## src/rtl/pulse_gen_sequencer.sv

```systemverilog
// pulse_gen_sequencer: Avalon-MM master that replays a CSR programme into the test pulse generator once per shot, sweeping stop delays by STEP
module pulse_gen_sequencer #(
  parameter int NUM_STOP = 5,
  parameter int SHOT_W = 16,
  parameter int GAP_W = 24
) (
  input  logic        avmm_clk,
  input  logic        avmm_reset_n,
  input  logic        s_cs,
  input  logic [3:0]  s_addr,
  input  logic        s_write,
  input  logic [31:0] s_writedata,
  input  logic        s_read,
  output logic [31:0] s_readdata,
  output logic        m_cs,
  output logic [2:0]  m_addr,
  output logic        m_write,
  output logic [31:0] m_writedata,
  output logic        busy
);
  typedef enum logic [1:0] {IDLE, WR, SPACE, WAIT} state_t;
  localparam logic [2:0] LAST = 3'(NUM_STOP + 1);
  state_t state, state_n;
  logic [2:0] idx, idx_n, sel;
  logic [3:0] so;
  logic [31:0] start_cfg, wdata, rdata;
  logic [31:0] stop_base [NUM_STOP];
  logic [15:0] step, acc;
  logic [SHOT_W-1:0] nshots, shots;
  logic [GAP_W-1:0] gap, cnt;
  logic done, aborted, wr_en, go, abort, start, abt, ctl_wr, leave, fin, zero_go, stop_hit;
  assign wr_en = s_cs & s_write;
  assign go = wr_en & (s_addr == 4'd0) & s_writedata[0];
  assign abort = wr_en & (s_addr == 4'd0) & s_writedata[1];
  assign busy = state != IDLE;
  assign abt = abort & busy;
  assign start = go & ~abort & ~busy & (nshots != '0);
  assign zero_go = go & ~abort & ~busy & (nshots == '0);
  assign ctl_wr = (state == WR) & (idx == LAST);
  assign leave = ((state == SPACE) & (idx == LAST) & (gap == '0)) | ((state == WAIT) & (cnt == GAP_W'(1)));
  assign fin = leave & (shots == nshots) & ~abt;
  assign so = s_addr - 4'd3;
  assign stop_hit = (s_addr >= 4'd3) && (s_addr < 4'(3 + NUM_STOP));
  assign sel = idx_n - 3'd1;
  assign wdata = idx_n == 3'd0 ? start_cfg : idx_n == LAST ? 32'h1 : {stop_base[sel][31:16], stop_base[sel][15:0] + acc};
  always_comb begin
    state_n = state;
    idx_n = idx;
    case (state)
      IDLE: if (start) begin
        state_n = WR;
        idx_n = 3'd0;
      end
      WR: state_n = SPACE;
      SPACE: if (idx != LAST) begin
        state_n = WR;
        idx_n = idx + 3'd1;
      end else if (gap != '0) state_n = WAIT;
      default: ;
    endcase
    if (leave) begin
      state_n = shots == nshots ? IDLE : WR;
      idx_n = 3'd0;
    end
    if (abt) state_n = IDLE;
  end
  always_comb begin
    rdata = '0;
    case (s_addr)
      4'd1: rdata = {16'(shots), 13'd0, aborted, done, busy};
      4'd2: rdata = start_cfg;
      4'd8: rdata = {16'd0, step};
      4'd9: rdata = 32'(nshots);
      4'd10: rdata = 32'(gap);
      default: rdata = stop_hit ? stop_base[so[2:0]] : '0;
    endcase
  end
  always_ff @(posedge avmm_clk) begin
    if (!avmm_reset_n) begin
      state <= IDLE;
      idx <= '0;
      cnt <= '0;
      m_cs <= 1'b0;
      m_write <= 1'b0;
      m_addr <= '0;
      m_writedata <= '0;
      acc <= '0;
      shots <= '0;
      done <= 1'b0;
      aborted <= 1'b0;
      s_readdata <= '0;
      start_cfg <= '0;
      stop_base <= '{default: '0};
      step <= '0;
      nshots <= '0;
      gap <= '0;
    end else begin
      state <= state_n;
      idx <= idx_n;
      cnt <= state == WAIT ? cnt - 1'b1 : gap;
      m_cs <= state_n == WR;
      m_write <= state_n == WR;
      if (state_n == WR) begin
        m_addr <= idx_n == LAST ? 3'd0 : idx_n + 3'd1;
        m_writedata <= wdata;
      end
      acc <= start ? '0 : ctl_wr ? acc + step : acc;
      shots <= start ? '0 : ctl_wr ? shots + 1'b1 : shots;
      done <= start ? 1'b0 : (zero_go | fin) ? 1'b1 : done;
      aborted <= start ? 1'b0 : abt ? 1'b1 : aborted;
      if (s_cs & s_read) s_readdata <= rdata;
      if (wr_en & ~busy) begin
        if (s_addr == 4'd2) start_cfg <= s_writedata;
        if (stop_hit) stop_base[so[2:0]] <= s_writedata;
        if (s_addr == 4'd8) step <= s_writedata[15:0];
        if (s_addr == 4'd9) nshots <= s_writedata[SHOT_W-1:0];
        if (s_addr == 4'd10) gap <= s_writedata[GAP_W-1:0];
      end
    end
  end
endmodule

```

## config.mk

```make
export PLATFORM = ihp-sg13g2
export DESIGN_NAME = pulse_gen_sequencer
export DESIGN_NICKNAME = d
export VERILOG_FILES = /design/src/rtl/pulse_gen_sequencer.sv
export SDC_FILE = /design/constraint.sdc
export NUM_CORES = 1
export LEC_CHECK = 0
export BUFFER_PORTS_ARGS = -buffer_cell sg13g2_buf_2
export CELL_PAD_IN_SITES_DETAIL_PLACEMENT = 0
export CELL_PAD_IN_SITES_GLOBAL_PLACEMENT = 1
export CORE_MARGIN = 20
export CORE_UTILIZATION = 35
export CTS_BUF_LIST = sg13g2_buf_4 sg13g2_buf_8
export CTS_CLUSTER_DIAMETER = 50
export DETAILED_ROUTE_END_ITERATION = 8
export PLACE_DENSITY_LB_ADDON = 0.3
export SLEW_MARGIN = 5
export SYNTH_ARGS = -nofsm -noshare
export SYNTH_HDL_FRONTEND = slang
export SYNTH_SLANG_ARGS = --single-unit
```

## constraint.sdc

```tcl
create_clock -name avmm_clk -period 4.25 [get_ports avmm_clk]
set_clock_uncertainty 0.15 [all_clocks]
set_input_delay 0.85 -clock avmm_clk [delete_from_list [all_inputs] [get_ports avmm_clk]]
set_output_delay 0.85 -clock avmm_clk [all_outputs]
set_load 0.005 [all_outputs]
```

**Word level (Yosys, flattened, before mapping)**

Index checks and enable logic that the tools add are counted.
Widths: inputs -> output; s select.

- Logic and storage cells: 114
- Output and inout port bits: 70
- Flip-flop bits (word level): 379
- Bits of input ports: 41

- Reductions and logical operators: 16
- Order comparisons: 5
- $add $sub $neg: 8
- Eq/ne operators: 14
- Multiplexer cells: 26
- Bitwise logic cells: 25

Operator list:

| cell | count |
|---|---|
| $mux 32 | 8 |
| $bmux 32 s3 | 2 |
| $bwmux 160 | 1 |
| $pmux 32 s5 | 1 |
| $demux 32 s3 | 1 |
| $add 16x16->16 | 2 |
| $eq 24x1->1 const B | 1 |
| $logic_not 24->1 | 1 |
| $mux 24 | 1 |
| $reduce_bool 24->1 | 1 |
| $sub 24x1->24 const B | 1 |
| $and 1x1->1 | 17 |
| $add 16x1->16 const B | 1 |
| $eq 16x16->1 | 1 |
| $logic_not 16->1 | 1 |
| $reduce_bool 16->1 | 1 |
| $eq 4x4->1 const B | 3 |
| $mux 3 | 4 |
| $mux 2 | 5 |
| $reduce_and 2->1 | 5 |
| $ge 4x4->1 const B | 2 |
| $not 3->4 | 2 |
| $add 3x1->3 const B | 2 |
| $eq 3x3->1 const B | 2 |
| other kinds (21) | 28 |

**Longest topological paths before layout**

Gate-level depths: netlist (run 1).

- Depth in word-level cells: 18
- Mapped depth: 25
- Mapped depth without buffers: 17

**Worst setup path before layout (run 1)**

No wires, ideal clock.

- Path type: input-to-reg
- Start point: in s_addr[2]
- End point: reg m_writedata[10]
- Buffers on the path: 6
- Path slack: 702 ps
- Data arrival time: 3270 ps
- Setup time: 128 ps
- Data required time: 3972 ps
- Stages: 23
- Path through: buf_4 nor4_1 and2_1 and3_1 buf_8 o21ai_1 buf_4 and3_2 buf_4 and2_1 buf_4 o21ai_1 a221oi_1 buf_4 a221oi_1 a21oi_2 o21ai_1 nand3_1 a21oi_2 nor2_1 o21ai_1 mux2_1 a22oi_1

- Longest elaborated chain between the ends: 18
- Elaborated cells on any way between the ends: 27
- Those cells by class: add/sub: 2; eq/ne: 2; mux: 12; bitwise: 9; reduce/logical: 2

RTL lines:

| what | RTL line | source |
|---|---|---|
| start, declared | 10 | `input logic [3:0] s_addr,` |
| $logic_not 4->1 (*) | 33, 34 |  |
| $and 1x1->1 (*) | 33, 34 |  |
| $and 1x1->1 | 34 | `assign abort = wr_en & (s_addr == 4'd0) & s_writedata[1];` |
| $not 1->1 | 37 | `assign start = go & ~abort & ~busy & (nshots != '0);` |
| $and 1x1->1 (3 in series) | 37 |  |
| $mux 3 | 50 | `IDLE: if (start) begin` |
| $pmux 3 s2 | 49 | `case (state)` |
| $mux 3 | 61 | `if (leave) begin` |
| $sub 3x1->3 | 44 | `assign sel = idx_n - 3'd1;` |
| $not 3->4 (not written as such) | 45 | `assign wdata = idx_n == 3'd0 ? start_cfg : idx_n == LAST ? 32'h1 : {stop_base[sel][31:16], stop_base[sel][15:0 ...` |
| $bmux 32 s3 | 45 |  |
| $mux 32 (not written as such) (2 in series) | 45 |  |
| $add 16x16->16 | 45 |  |
| $mux 32 (2 in series) | 45 |  |
| end signal, assigned | 105 | `m_writedata <= wdata;` |
| end, declared | 18 | `output logic [31:0] m_writedata,` |

Mark *: on every way between the ends. The rest lies on a longest branch, timed or not. The select of a mux whose other input is x is not followed.
A chain may end at the register's enable or synchronous reset.

**Worst setup path in the final report (run 1)**

- Start point: reg nshots[10]
- End point: reg m_writedata[14]

- Longest elaborated chain between the ends: 13
- Elaborated cells on any way between the ends: 22
- Those cells by class: add/sub: 2; eq/ne: 3; mux: 13; bitwise: 2; reduce/logical: 2

RTL lines:

| what | RTL line | source |
|---|---|---|
| start, declared | 29 | `logic [SHOT_W-1:0] nshots, shots;` |
| start signal, assigned | 116 | `if (s_addr == 4'd9) nshots <= s_writedata[SHOT_W-1:0];` |
| $reduce_bool 16->1 | 37 |  |
| $and 1x1->1 | 37 |  |
| $mux 3 | 50 |  |
| $pmux 3 s2 | 49 |  |
| $mux 3 | 61 |  |
| $sub 3x1->3 | 44 |  |
| $not 3->4 (not written as such) | 45 |  |
| $bmux 32 s3 | 45 |  |
| $mux 32 (not written as such) (2 in series) | 45 |  |
| $add 16x16->16 | 45 |  |
| $mux 32 (2 in series) | 45 |  |

Parallel ways exist; a longest one is shown, timed or not. The select of a mux whose other input is x is not followed.

==> impl_metrics.py, run 1 <==
metrics = {
    "run_status": {
        "status": "finished with violations",
        "violations": "fanout limit",
    },
    "timing": {
        "clock.fmax_ghz": 0.2607,
        "setup_viol": 0,
        "tightest_slew_ns": 0.9960,
        "min_period_ns": 3.836,
        "slew_viol_final": 0,
        "grt_setup_unrepaired": "false",
        "drv_fanout": 1,
        "fin_crit_sh": 0.9026,
        "slew_headroom": 0.6028,
        "finalHoldViolCount": 0,
        "fin_setup_tns_ns": 0,
        "setup_ws_ns": 0.4140,
    },
    "die": {
        "n_tap_cell": 0,
        "dieArea_mm2": 0.1439,
        "io_pins": 111,
        "start_util": 0.3535,
        "core_area_mm2": 0.1140,
        "die_w_um": 379.3,
        "row_count": 89,
        "dieHeight_um": 379.3,
    },
    "yosys": {
        "ys_types": 39,
        "synthCells": 2347,
        "seq_area_frac_synth": 0.4608,
        "synth-seq-cells": 379,
        "netlist_area_mm2": 0.04030,
        "syn_area_per_cell_um2": 17.17,
        "ys.flop_type": "dfrbpq_1",
        "yosysWarnings": 1,
    },
    "worst_setup_path": {
        "worstPathMaxFanout": 8,
        "r2r_start": "nshots[10]",
        "reg2reg_depth": 17,
        "r2r_slack_ns": 0.41,
        "crit_arrival_ns": 3.95,
        "path_class": "register to register",
        "crit_required_ns": 4.37,
        "cp-start-kind": "register",
        "r2r_end": "m_writedata[14]",
        "end_kind": "register",
    },
    "detailed_routing": {
        "via_count": 18140,
        "postRouteAntennaNets": 0,
        "drt_iter0_drc": 898,
        "firstDrtPassIters": 5,
        "drt-total-wl_mm": 104.8,
        "wl_per_cell_um": 35.77,
        "viasPerCell": 6.193,
        "route.detailed.drc": 0,
    },
    "cts": {
        "cts_buffers": 93,
        "cts_resized": 0,
        "cts.sinks": 379,
        "clockBufferDepth": 3,
        "cts_tree": "built",
        "clk_latency_ns": 0.39,
        "clkSlewWorstSetupHoldPaths_ns": 0.03,
        "post-cts-setup-buffer-count": 0,
        "root_buffer": "buf_8",
        "postCtsHoldBufs": 0,
        "h-tree-depth": 4,
    },
    "pwr": {
        "power_density_mw_per_mm2": 180.8,
        "p_leak_nw": 4429,
        "p_switching_w": 0.001465,
        "p_clk_frac": 0.377,
        "seq_power_share": 0.583,
        "comb_power_share": 0.039,
        "peakVddDrop_mv": 6.177,
        "swShare": 0.1751,
        "p_int_w": 0.006902,
        "p_total_w": 0.008372,
    },
    "place": {
        "gp_congestion": 0.5006,
        "portBuffers": 110,
        "place_area_mm2": 0.04340,
        "dp.cells": 2780,
        "dpl.hpwl_mm": 82.31,
        "dp_slack_ns": 0.1231,
    },
    "min_path": {
        "min_path_type": "register to register",
        "worstHoldEndpoint": "m_writedata[19]",
        "worstHoldStart": "m_writedata[19]",
        "hold_depth": 2,
    },
    "final_layout": {
        "fillers": 7115,
        "final_cell_mix": "dfrbpq_1 (379), tiehi (379), and2_1 (280)",
        "final_area_mm2": 0.04631,
        "nets": 2916,
        "insertedDiodeCount": 0,
        "synthToLayoutAreaGrowth_pct": 14.92,
        "final_layout_size_suffix_gt1_frac": 0.09321,
        "final_cell_count_no_fill": 2929,
    },
    "global_routing": {
        "grt_usage": 0.09458,
        "grt_pass1_wl_mm": 152.3,
        "antenna_found_initial": 0,
        "grt_pass1_vias": 18980,
        "grt_max_degree": 17,
        "grt_overflow": 0,
    },
    "run": {
        "drv_cap": 0,
    },
}
[per-stage QoR]
step                hold slack (ns)    util
floorplan                    0.1196       -
global placement             0.1464  0.3807
detailed placement           0.1423  0.3807
CTS                          0.1495  0.4062
global route                 0.1696  0.4062
finish                       0.1489  0.4062
[critical path, cell delays in order, from the launching register on]
cell,delay (ns)
dfrbpq_1,0.28
nor4_1,0.20
nand4_1,0.33
and3_1,0.25
o21ai_1,0.51
mux2_1,0.27
a221oi_1,0.20
o21ai_1,0.20
and2_1,0.13
a21o_1,0.11
a21o_1,0.12
o21ai_1,0.20
a22oi_1,0.12
or3_1,0.24
nor2_1,0.12
or3_1,0.11
and3_1,0.10
a21oi_1,0.06
[cell usage after synthesis, drive strengths merged (9+ instances only)]
cell type / count / area (um2)
a21o: 12 / 152.4
a21oi: 113 / 1041
a221oi: 83 / 1205
a22oi: 86 / 933.0
and2: 280 / 2540
and3: 9 / 114.3
buf: 297 / 2410
dfrbpq: 379 / 18570
inv: 47 / 255.8
mux2: 257 / 4663
mux4: 32 / 1219
nand2: 129 / 939.9
nand2b: 33 / 321.1
nand3: 55 / 499.0
nand3b: 9 / 114.3
nand4: 31 / 337.5
nor2: 99 / 722.1
nor2b: 46 / 420.9
nor3: 23 / 252.2
nor4: 26 / 293.9
o21ai: 121 / 1098
or2: 72 / 653.2
or3: 10 / 127.0
xnor2: 70 / 1016
xor2: 24 / 348.4
[final cells by class]
class                   count  area (um2)  share of cell area
tie cells                 379        2751             0.05940
repair buffers            352        2772             0.05987
inverters                  47       255.8            0.005524
multi-input cells        1623       19060              0.4115
clock buffers             107        2524             0.05450
flip-flops and latches    379       18570              0.4009
clock inverters            42       382.8            0.008267
[state kept, by name (all words and copies together) (netlist names), 16 cells and up]
name,flops
stop_base,160
m_writedata,32
s_readdata,32
start_cfg,32
cnt,24
gap,24
acc,16
nshots,16
shots,16
step,16
[worst max-delay path by stage]
stage / depth (start not counted) / from / end
after CTS: 17 / nshots[10] / m_writedata[14]
after detailed placement: 18 / s_addr[0] / m_writedata[15]
after global routing: 17 / nshots[10] / m_writedata[14]
final: 17 / nshots[10] / m_writedata[14]
after global placement: 18 / s_addr[2] / m_writedata[15]
after floorplan: 23 / s_addr[2] / m_writedata[10]
[per-layer routing]
layer	vias to the layer above	routed length (um)	global-route usage
Metal2	8483	50100	0.2116
Metal1	9190	-	-
Metal4	25	3061	0.001346
Metal3	441	51280	0.1681
Metal5	-	348	0.0008529
[cells by family after synthesis]
logic type	Yosys count	share of synthesized area
and+or+nand+nor	825	0.1831
AOI/OAI and AO/OA	415	0.1099
DFF	379	0.4608
buffers and inverters	344	0.06615
muxes	289	0.1460
xor gates and xnor gates	94	0.03386
other	1	0.0001801
[power by group through the flow]
stage	logic (W)	clock network, W	registers [W]
floorplan	0.000212	0	0.00492
global placement	0.000320	0	0.00493
detailed placement	0.000322	0	0.00493
CTS	0.000323	0.00317	0.00488
global route	0.000361	0.00333	0.00488
finish	0.000327	0.00316	0.00488
Power figures use the tool's default switching activity.
==> inputs of run 2 (changes only) <==
--- a/config.mk
+++ b/config.mk
@@ -8,7 +8,7 @@
 export BUFFER_PORTS_ARGS = -buffer_cell sg13g2_buf_2
 export CELL_PAD_IN_SITES_DETAIL_PLACEMENT = 0
 export CELL_PAD_IN_SITES_GLOBAL_PLACEMENT = 1
-export CORE_MARGIN = 20
+export CORE_MARGIN = 30
 export CORE_UTILIZATION = 35
 export CTS_BUF_LIST = sg13g2_buf_4 sg13g2_buf_8
 export CTS_CLUSTER_DIAMETER = 50
==> constraint.sdc (replaced) <==
create_clock -name avmm_clk -period 4.25 [get_ports avmm_clk]
set_clock_uncertainty 0.15 [all_clocks]
set_input_delay 0 -clock avmm_clk [delete_from_list [all_inputs] [get_ports avmm_clk]]
set_output_delay 0 -clock avmm_clk [all_outputs]
set_load 0.005 [all_outputs]
==> run 2 against run 1 <==
Against the previous run:
- the run still ends with fanout limit unresolved
- hold slack worse by 0.025 ns
- clock power about the same
- largest power group unchanged
- design area up 1.4%
- core utilization up 0.56 points
- non-clock buffer count up 32
- total power up 0.54%
- fmax down 1.2%
- register-to-register slack better by 0.07 ns
- combinational power up 7.0%
- flip-flop and latch count unchanged
- critical endpoint unchanged
==> impl_metrics.py, run 2 (same netlist as run 1, synthesis figures left out) <==
metrics = {
    "run_status": {
        "status": "finished with violations",
        "violations": "fanout limit",
    },
    "pwr": {
        "peakVddDrop_mv": 5.573,
        "p_clk_frac": 0.378,
        "comb_power_share": 0.042,
        "p_total_w": 0.008417,
        "p_switching_w": 0.001440,
        "p_leak_nw": 4415,
        "swShare": 0.1711,
        "seq_power_share": 0.580,
        "power_density_mw_per_mm2": 179.2,
        "p_int_w": 0.006972,
    },
    "timing": {
        "tightest_slew_ns": 0.9659,
        "finalHoldViolCount": 0,
        "grt_setup_unrepaired": "false",
        "fin_setup_tns_ns": 0,
        "min_period_ns": 3.884,
        "setup_viol": 0,
        "slew_headroom": 0.6148,
        "slew_viol_final": 0,
        "clock.fmax_ghz": 0.2575,
        "fin_crit_sh": 0.9138,
        "worst_hold_slack_ns": 0.1240,
        "drv_fanout": 1,
    },
    "die": {
        "n_tap_cell": 0,
        "row_count": 89,
        "dieArea_mm2": 0.1595,
        "die_w_um": 399.3,
        "dieHeight_um": 399.3,
        "start_util": 0.3535,
        "io_pins": 111,
        "core_area_mm2": 0.1140,
    },
    "detailed_routing": {
        "drt_iter0_drc": 1098,
        "route.detailed.drc": 0,
        "wl_per_cell_um": 35.48,
        "drt-total-wl_mm": 105.1,
        "viasPerCell": 6.186,
        "via_count": 18330,
        "postRouteAntennaNets": 0,
        "firstDrtPassIters": 5,
    },
    "cts": {
        "postCtsHoldBufs": 44,
        "h-tree-depth": 4,
        "clkSlewWorstSetupHoldPaths_ns": 0.03,
        "cts_resized": 0,
        "clk_latency_ns": 0.39,
        "cts_buffers": 93,
        "root_buffer": "buf_8",
        "cts.sinks": 379,
        "clockBufferDepth": 3,
        "post-cts-setup-buffer-count": 0,
        "cts_tree": "built",
    },
    "final_layout": {
        "final_layout_size_suffix_gt1_frac": 0.08944,
        "final_cell_mix": "dfrbpq_1 (379), tiehi (379), and2_1 (280)",
        "synthToLayoutAreaGrowth_pct": 16.52,
        "largest_register_ffs": 160,
        "largest_register": "stop_base",
        "nets": 2948,
        "insertedDiodeCount": 0,
    },
    "worst_setup_path": {
        "end_kind": "register",
        "path_class": "input pin to register",
        "r2r_slack_ns": 0.48,
        "crit_required_ns": 4.35,
        "crit_arrival_ns": 3.99,
        "cp-start-kind": "input pin",
        "worstPathMaxFanout": 8,
    },
    "global_routing": {
        "antenna_found_initial": 0,
        "grt_usage": 0.08506,
        "grt_pass1_vias": 19010,
        "grt_overflow": 0,
        "grt_max_degree": 17,
        "grt_pass1_wl_mm": 152.7,
    },
    "place": {
        "dpl.hpwl_mm": 82.93,
        "portBuffers": 110,
        "gp_congestion": 0.5175,
    },
    "run": {
        "drv_cap": 0,
    },
    "min_path": {
        "min_path_type": "input pin to register",
    },
}
run 2: changes by cell type in the layout (fill, tap and decap cells not counted):
| cell | change |
|---|---|
| buf_4 | -1 |
| buf_1 | -6 |
| buf_2 | -5 |
| dlygate4sd3_1 | +44 |
| buf_8 | +4 |
| inv_2 | +2 |
| inv_1 | +4 |
| inv_8 | -2 |
| inv_4 | -6 |
run 2: final cells by class:
| class | instances | area, um2 |
|---|---|---|
| Multi-Input combinational cell | 1623 | 19060 |
| Fill cell | 7035 | 67050 |
| Sequential cell | 379 | 18570 |
| Inverter | 47 | 255.8 |
| Clock buffer | 111 | 2618 |
| Timing Repair Buffer | 384 | 3387 |
| Clock inverter | 40 | 317.5 |
| Tie cell | 379 | 2751 |
run 2: path summary, 6_finish.rpt:
check	depth (start not counted)	from	endpoint
min reg2reg	2	m_writedata[22]	m_writedata[22]
min	4	s_writedata[12]	start_cfg[12]
max	22	s_cs	m_writedata[14]
max reg2reg	19	nshots[10]	m_writedata[14]
run 2: worst max-delay path, cell delays in order:
cell and delay [ns]:
dlygate4sd3_1 0.35, buf_2 0.09, nand2_1 0.17, dlygate4sd3_1 0.49
nor3_2 0.23, and3_1 0.20, buf_1 0.19, buf_1 0.21
o21ai_1 0.20, nand3_1 0.09, a221oi_1 0.14, o21ai_1 0.21
a221oi_1 0.19, a221oi_1 0.26, and2_1 0.14, a21o_1 0.13
a22oi_1 0.09, or3_1 0.23, nor2_1 0.11, or3_1 0.12
and3_1 0.11, a21oi_1 0.06
run 2: per-stage QoR:
stage | util | setup slack (ns) | area [um2] | std cells
global route | 0.4119 | 0.1718 | 46950 | 2963
CTS | 0.4119 | 0.4999 | 46950 | 2963
global placement | 0.3798 | 0.5801 | 43300 | 2768
detailed placement | 0.3798 | 0.5461 | 43300 | 2768
floorplan | - | 1.343 | 43040 | 2725
finish | 0.4119 | 0.3665 | 46950 | 2963
run 2: power groups by stage:
stage | sequential [W] | clock, W | combinational [W]
finish | 0.00488 | 0.00318 | 0.000350
floorplan | 0.00492 | 0 | 0.000212
detailed placement | 0.00493 | 0 | 0.000322
global placement | 0.00493 | 0 | 0.000321
global route | 0.00488 | 0.00338 | 0.000386
CTS | 0.00488 | 0.00320 | 0.000347
run 2: layer usage:
layer   up-vias  wire length (um)  GRT usage
Metal4       10              3334   0.001364
Metal2     8572             51170     0.1934
Metal1     9261                 -          -
Metal5        -               191  0.0003610
Metal3      485             50430     0.1490
==> inputs of run 3 (changes only) <==
--- a/config.mk
+++ b/config.mk
@@ -9,7 +9,7 @@
 export CELL_PAD_IN_SITES_DETAIL_PLACEMENT = 0
 export CELL_PAD_IN_SITES_GLOBAL_PLACEMENT = 1
 export CORE_MARGIN = 30
-export CORE_UTILIZATION = 35
+export CORE_UTILIZATION = 51
 export CTS_BUF_LIST = sg13g2_buf_4 sg13g2_buf_8
 export CTS_CLUSTER_DIAMETER = 50
 export DETAILED_ROUTE_END_ITERATION = 8
==> run 3 against run 2 <==
Against the previous run:
- the run still ends with fanout limit unresolved
- sequential share of layout area is 0.086 points higher
- critical path type is now register to register
- via count rose by 2.0%
- sequential power is essentially flat
- cell count down 0.37%
- first-iteration DRC count is 27% higher
==> impl_metrics.py, run 3 (same netlist as run 1, synthesis figures left out) <==
metrics = {
    "final_layout": {
        "final_layout_size_suffix_gt1_frac": 0.08977,
        "nets": 2937,
        "final_area_mm2": 0.04685,
        "largest_register": "stop_base",
        "final_cell_mix": "dfrbpq_1 (379), tiehi (379), and2_1 (280)",
        "insertedDiodeCount": 0,
        "largest_register_ffs": 160,
        "synthToLayoutAreaGrowth_pct": 16.27,
    },
    "timing": {
        "min_period_ns": 3.952,
        "worst_hold_slack_ns": 0.03573,
        "slew_viol_final": 0,
        "slew_headroom": 0.7161,
        "clock.fmax_ghz": 0.2530,
        "fin_crit_sh": 0.9300,
        "setup_viol": 0,
        "grt_setup_unrepaired": "false",
        "finalHoldViolCount": 0,
        "tightest_slew_ns": 0.7118,
        "drv_fanout": 1,
        "fin_setup_tns_ns": 0,
    },
    "cts": {
        "cts_tree": "built",
        "clkSlewWorstSetupHoldPaths_ns": 0.03,
        "post-cts-setup-buffer-count": 0,
        "clockBufferDepth": 3,
        "cts.sinks": 379,
        "h-tree-depth": 4,
        "cts_buffers": 84,
        "root_buffer": "buf_8",
        "clk_latency_ns": 0.36,
    },
    "pwr": {
        "peakVddDrop_mv": 2.858,
        "p_leak_nw": 2233,
        "power_density_mw_per_mm2": 177.8,
    },
    "worst_setup_path": {
        "crit_required_ns": 4.34,
        "cp_slowest_stage_delay_ns": 0.51,
        "path_class": "register to register",
        "crit_arrival_ns": 4.04,
        "r2r_end": "m_writedata[14]",
        "slowest_stage": "o21ai_1",
        "reg2reg_depth": 18,
        "worstPathMaxFanout": 8,
        "r2r_slack_ns": 0.30,
        "crit_top_cell": "o21ai_1",
        "cp-start-kind": "register",
        "r2r_start": "nshots[8]",
        "path_cells": "nor4_1 > nand4_1 > and3_1 > buf_1 > o21ai_1 > nand2_1 > nand2_1 > a21oi_1 > a221oi_1 > o21ai_1 > and2_1 > o21ai_1 > a22oi_1 > or3_1 > nor2_1 > or3_1 > and3_1 > a21oi_1",
        "end_kind": "register",
    },
    "die": {
        "start_util": 0.5131,
        "io_pins": 111,
        "die_w_um": 341.1,
        "core_area_mm2": 0.07855,
        "row_count": 74,
        "dieArea_mm2": 0.1163,
        "n_tap_cell": 0,
        "dieHeight_um": 341.1,
    },
    "run": {
        "drv_cap": 0,
    },
    "detailed_routing": {
        "route.detailed.drc": 0,
        "firstDrtPassIters": 5,
        "drt-total-wl_mm": 97.78,
        "viasPerCell": 6.332,
        "drt_iter0_drc": 1392,
        "postRouteAntennaNets": 0,
        "via_count": 18690,
        "wl_per_cell_um": 33.12,
    },
    "global_routing": {
        "grt_pass1_vias": 18810,
        "grt_overflow": 0,
        "antenna_found_initial": 0,
        "grt_max_degree": 17,
        "grt_pass1_wl_mm": 144.7,
        "grt_usage": 0.1083,
    },
    "place": {
        "gp_congestion": 0.5268,
        "place_area_mm2": 0.04330,
        "dpl.hpwl_mm": 76.82,
        "portBuffers": 110,
    },
    "run_status": {
        "status": "finished with violations",
        "violations": "fanout limit",
    },
    "min_path": {
        "min_path_type": "input pin to register",
        "worstHoldEndpoint": "s_readdata[2]",
        "worstHoldStart": "s_cs",
        "hold_depth": 5,
    },
}
## run 3: changes by cell type in the layout (fill, tap and decap cells not counted)
cell	previous run	this run
buf_2	111	113
inv_8	1	3
inv_1	62	55
buf_8	111	108
buf_1	229	227
inv_2	12	9
inv_4	12	14
dlygate4sd3_1	44	42
## run 3: per-stage QoR
step	instances	worst slack [ns]	utilization	power, W
finish	2952	0.2975	0.5965	0.008331
global placement	2768	0.5727	0.5513	0.005238
global route	2952	0.1105	0.5965	0.008530
floorplan	2725	1.343	-	0.005134
CTS	2952	0.4549	0.5965	0.008333
detailed placement	2768	0.4570	0.5513	0.005243
## run 3: repair_timing
action / in CTS / in global routing
hold buffers: 42 / 0
resized for setup: 0 / 0
endpoints found under the setup margin: 0 / 0
endpoints found under the hold margin: 221 / 0
## run 3: report_power, final
part / total (W) / switching (W) / internal [W]
clock: 0.00310 / 0.00118 / 0.00192
sequential: 0.00488 / 0.0000164 / 0.00486
combinational: 0.000346 / 0.000209 / 0.000137
## run 3: area by class of cell
class / count / area [um2]
clock buffer: 108 / 2547
clock inverter: 34 / 315.7
fill: 4123 / 31690
inverter: 47 / 255.8
multi-input combinational: 1623 / 19060
sequential: 379 / 18570
tie: 379 / 2751
timing repair buffer: 382 / 3358
## run 3: worst max path at each step
stage / from / endpoint / slack (ns) / cells past startpoint
6_report: nshots[8] / m_writedata[14] / 0.30 / 18
5_1_grt: nshots[8] / m_writedata[15] / 0.11 / 18
4_1_cts: nshots[8] / m_writedata[14] / 0.45 / 18
3_5_place_dp: state[1] / m_writedata[15] / 0.46 / 18
3_3_place_gp: state[1] / m_writedata[14] / 0.57 / 18
2_1_floorplan: state[0] / m_writedata[10] / 1.34 / 24
## run 3: per-layer routing
layer | GRT usage | vias up | routed length (um)
Metal1 | - | 9248 | -
Metal2 | 0.2606 | 8671 | 47380
Metal3 | 0.1774 | 758 | 44210
Metal4 | 0.003778 | 14 | 6012
Metal5 | 0 | - | 171
## run 3: worst max-delay path: cells and delay by family (launching register included)
family / cells / cell delay [ns]
AO/OA/AOI/OAI: 7 / 1.39
flip-flops: 1 / 0.23
buffers and inverters: 1 / 0.15
AND/OR/NAND/NOR: 10 / 1.91
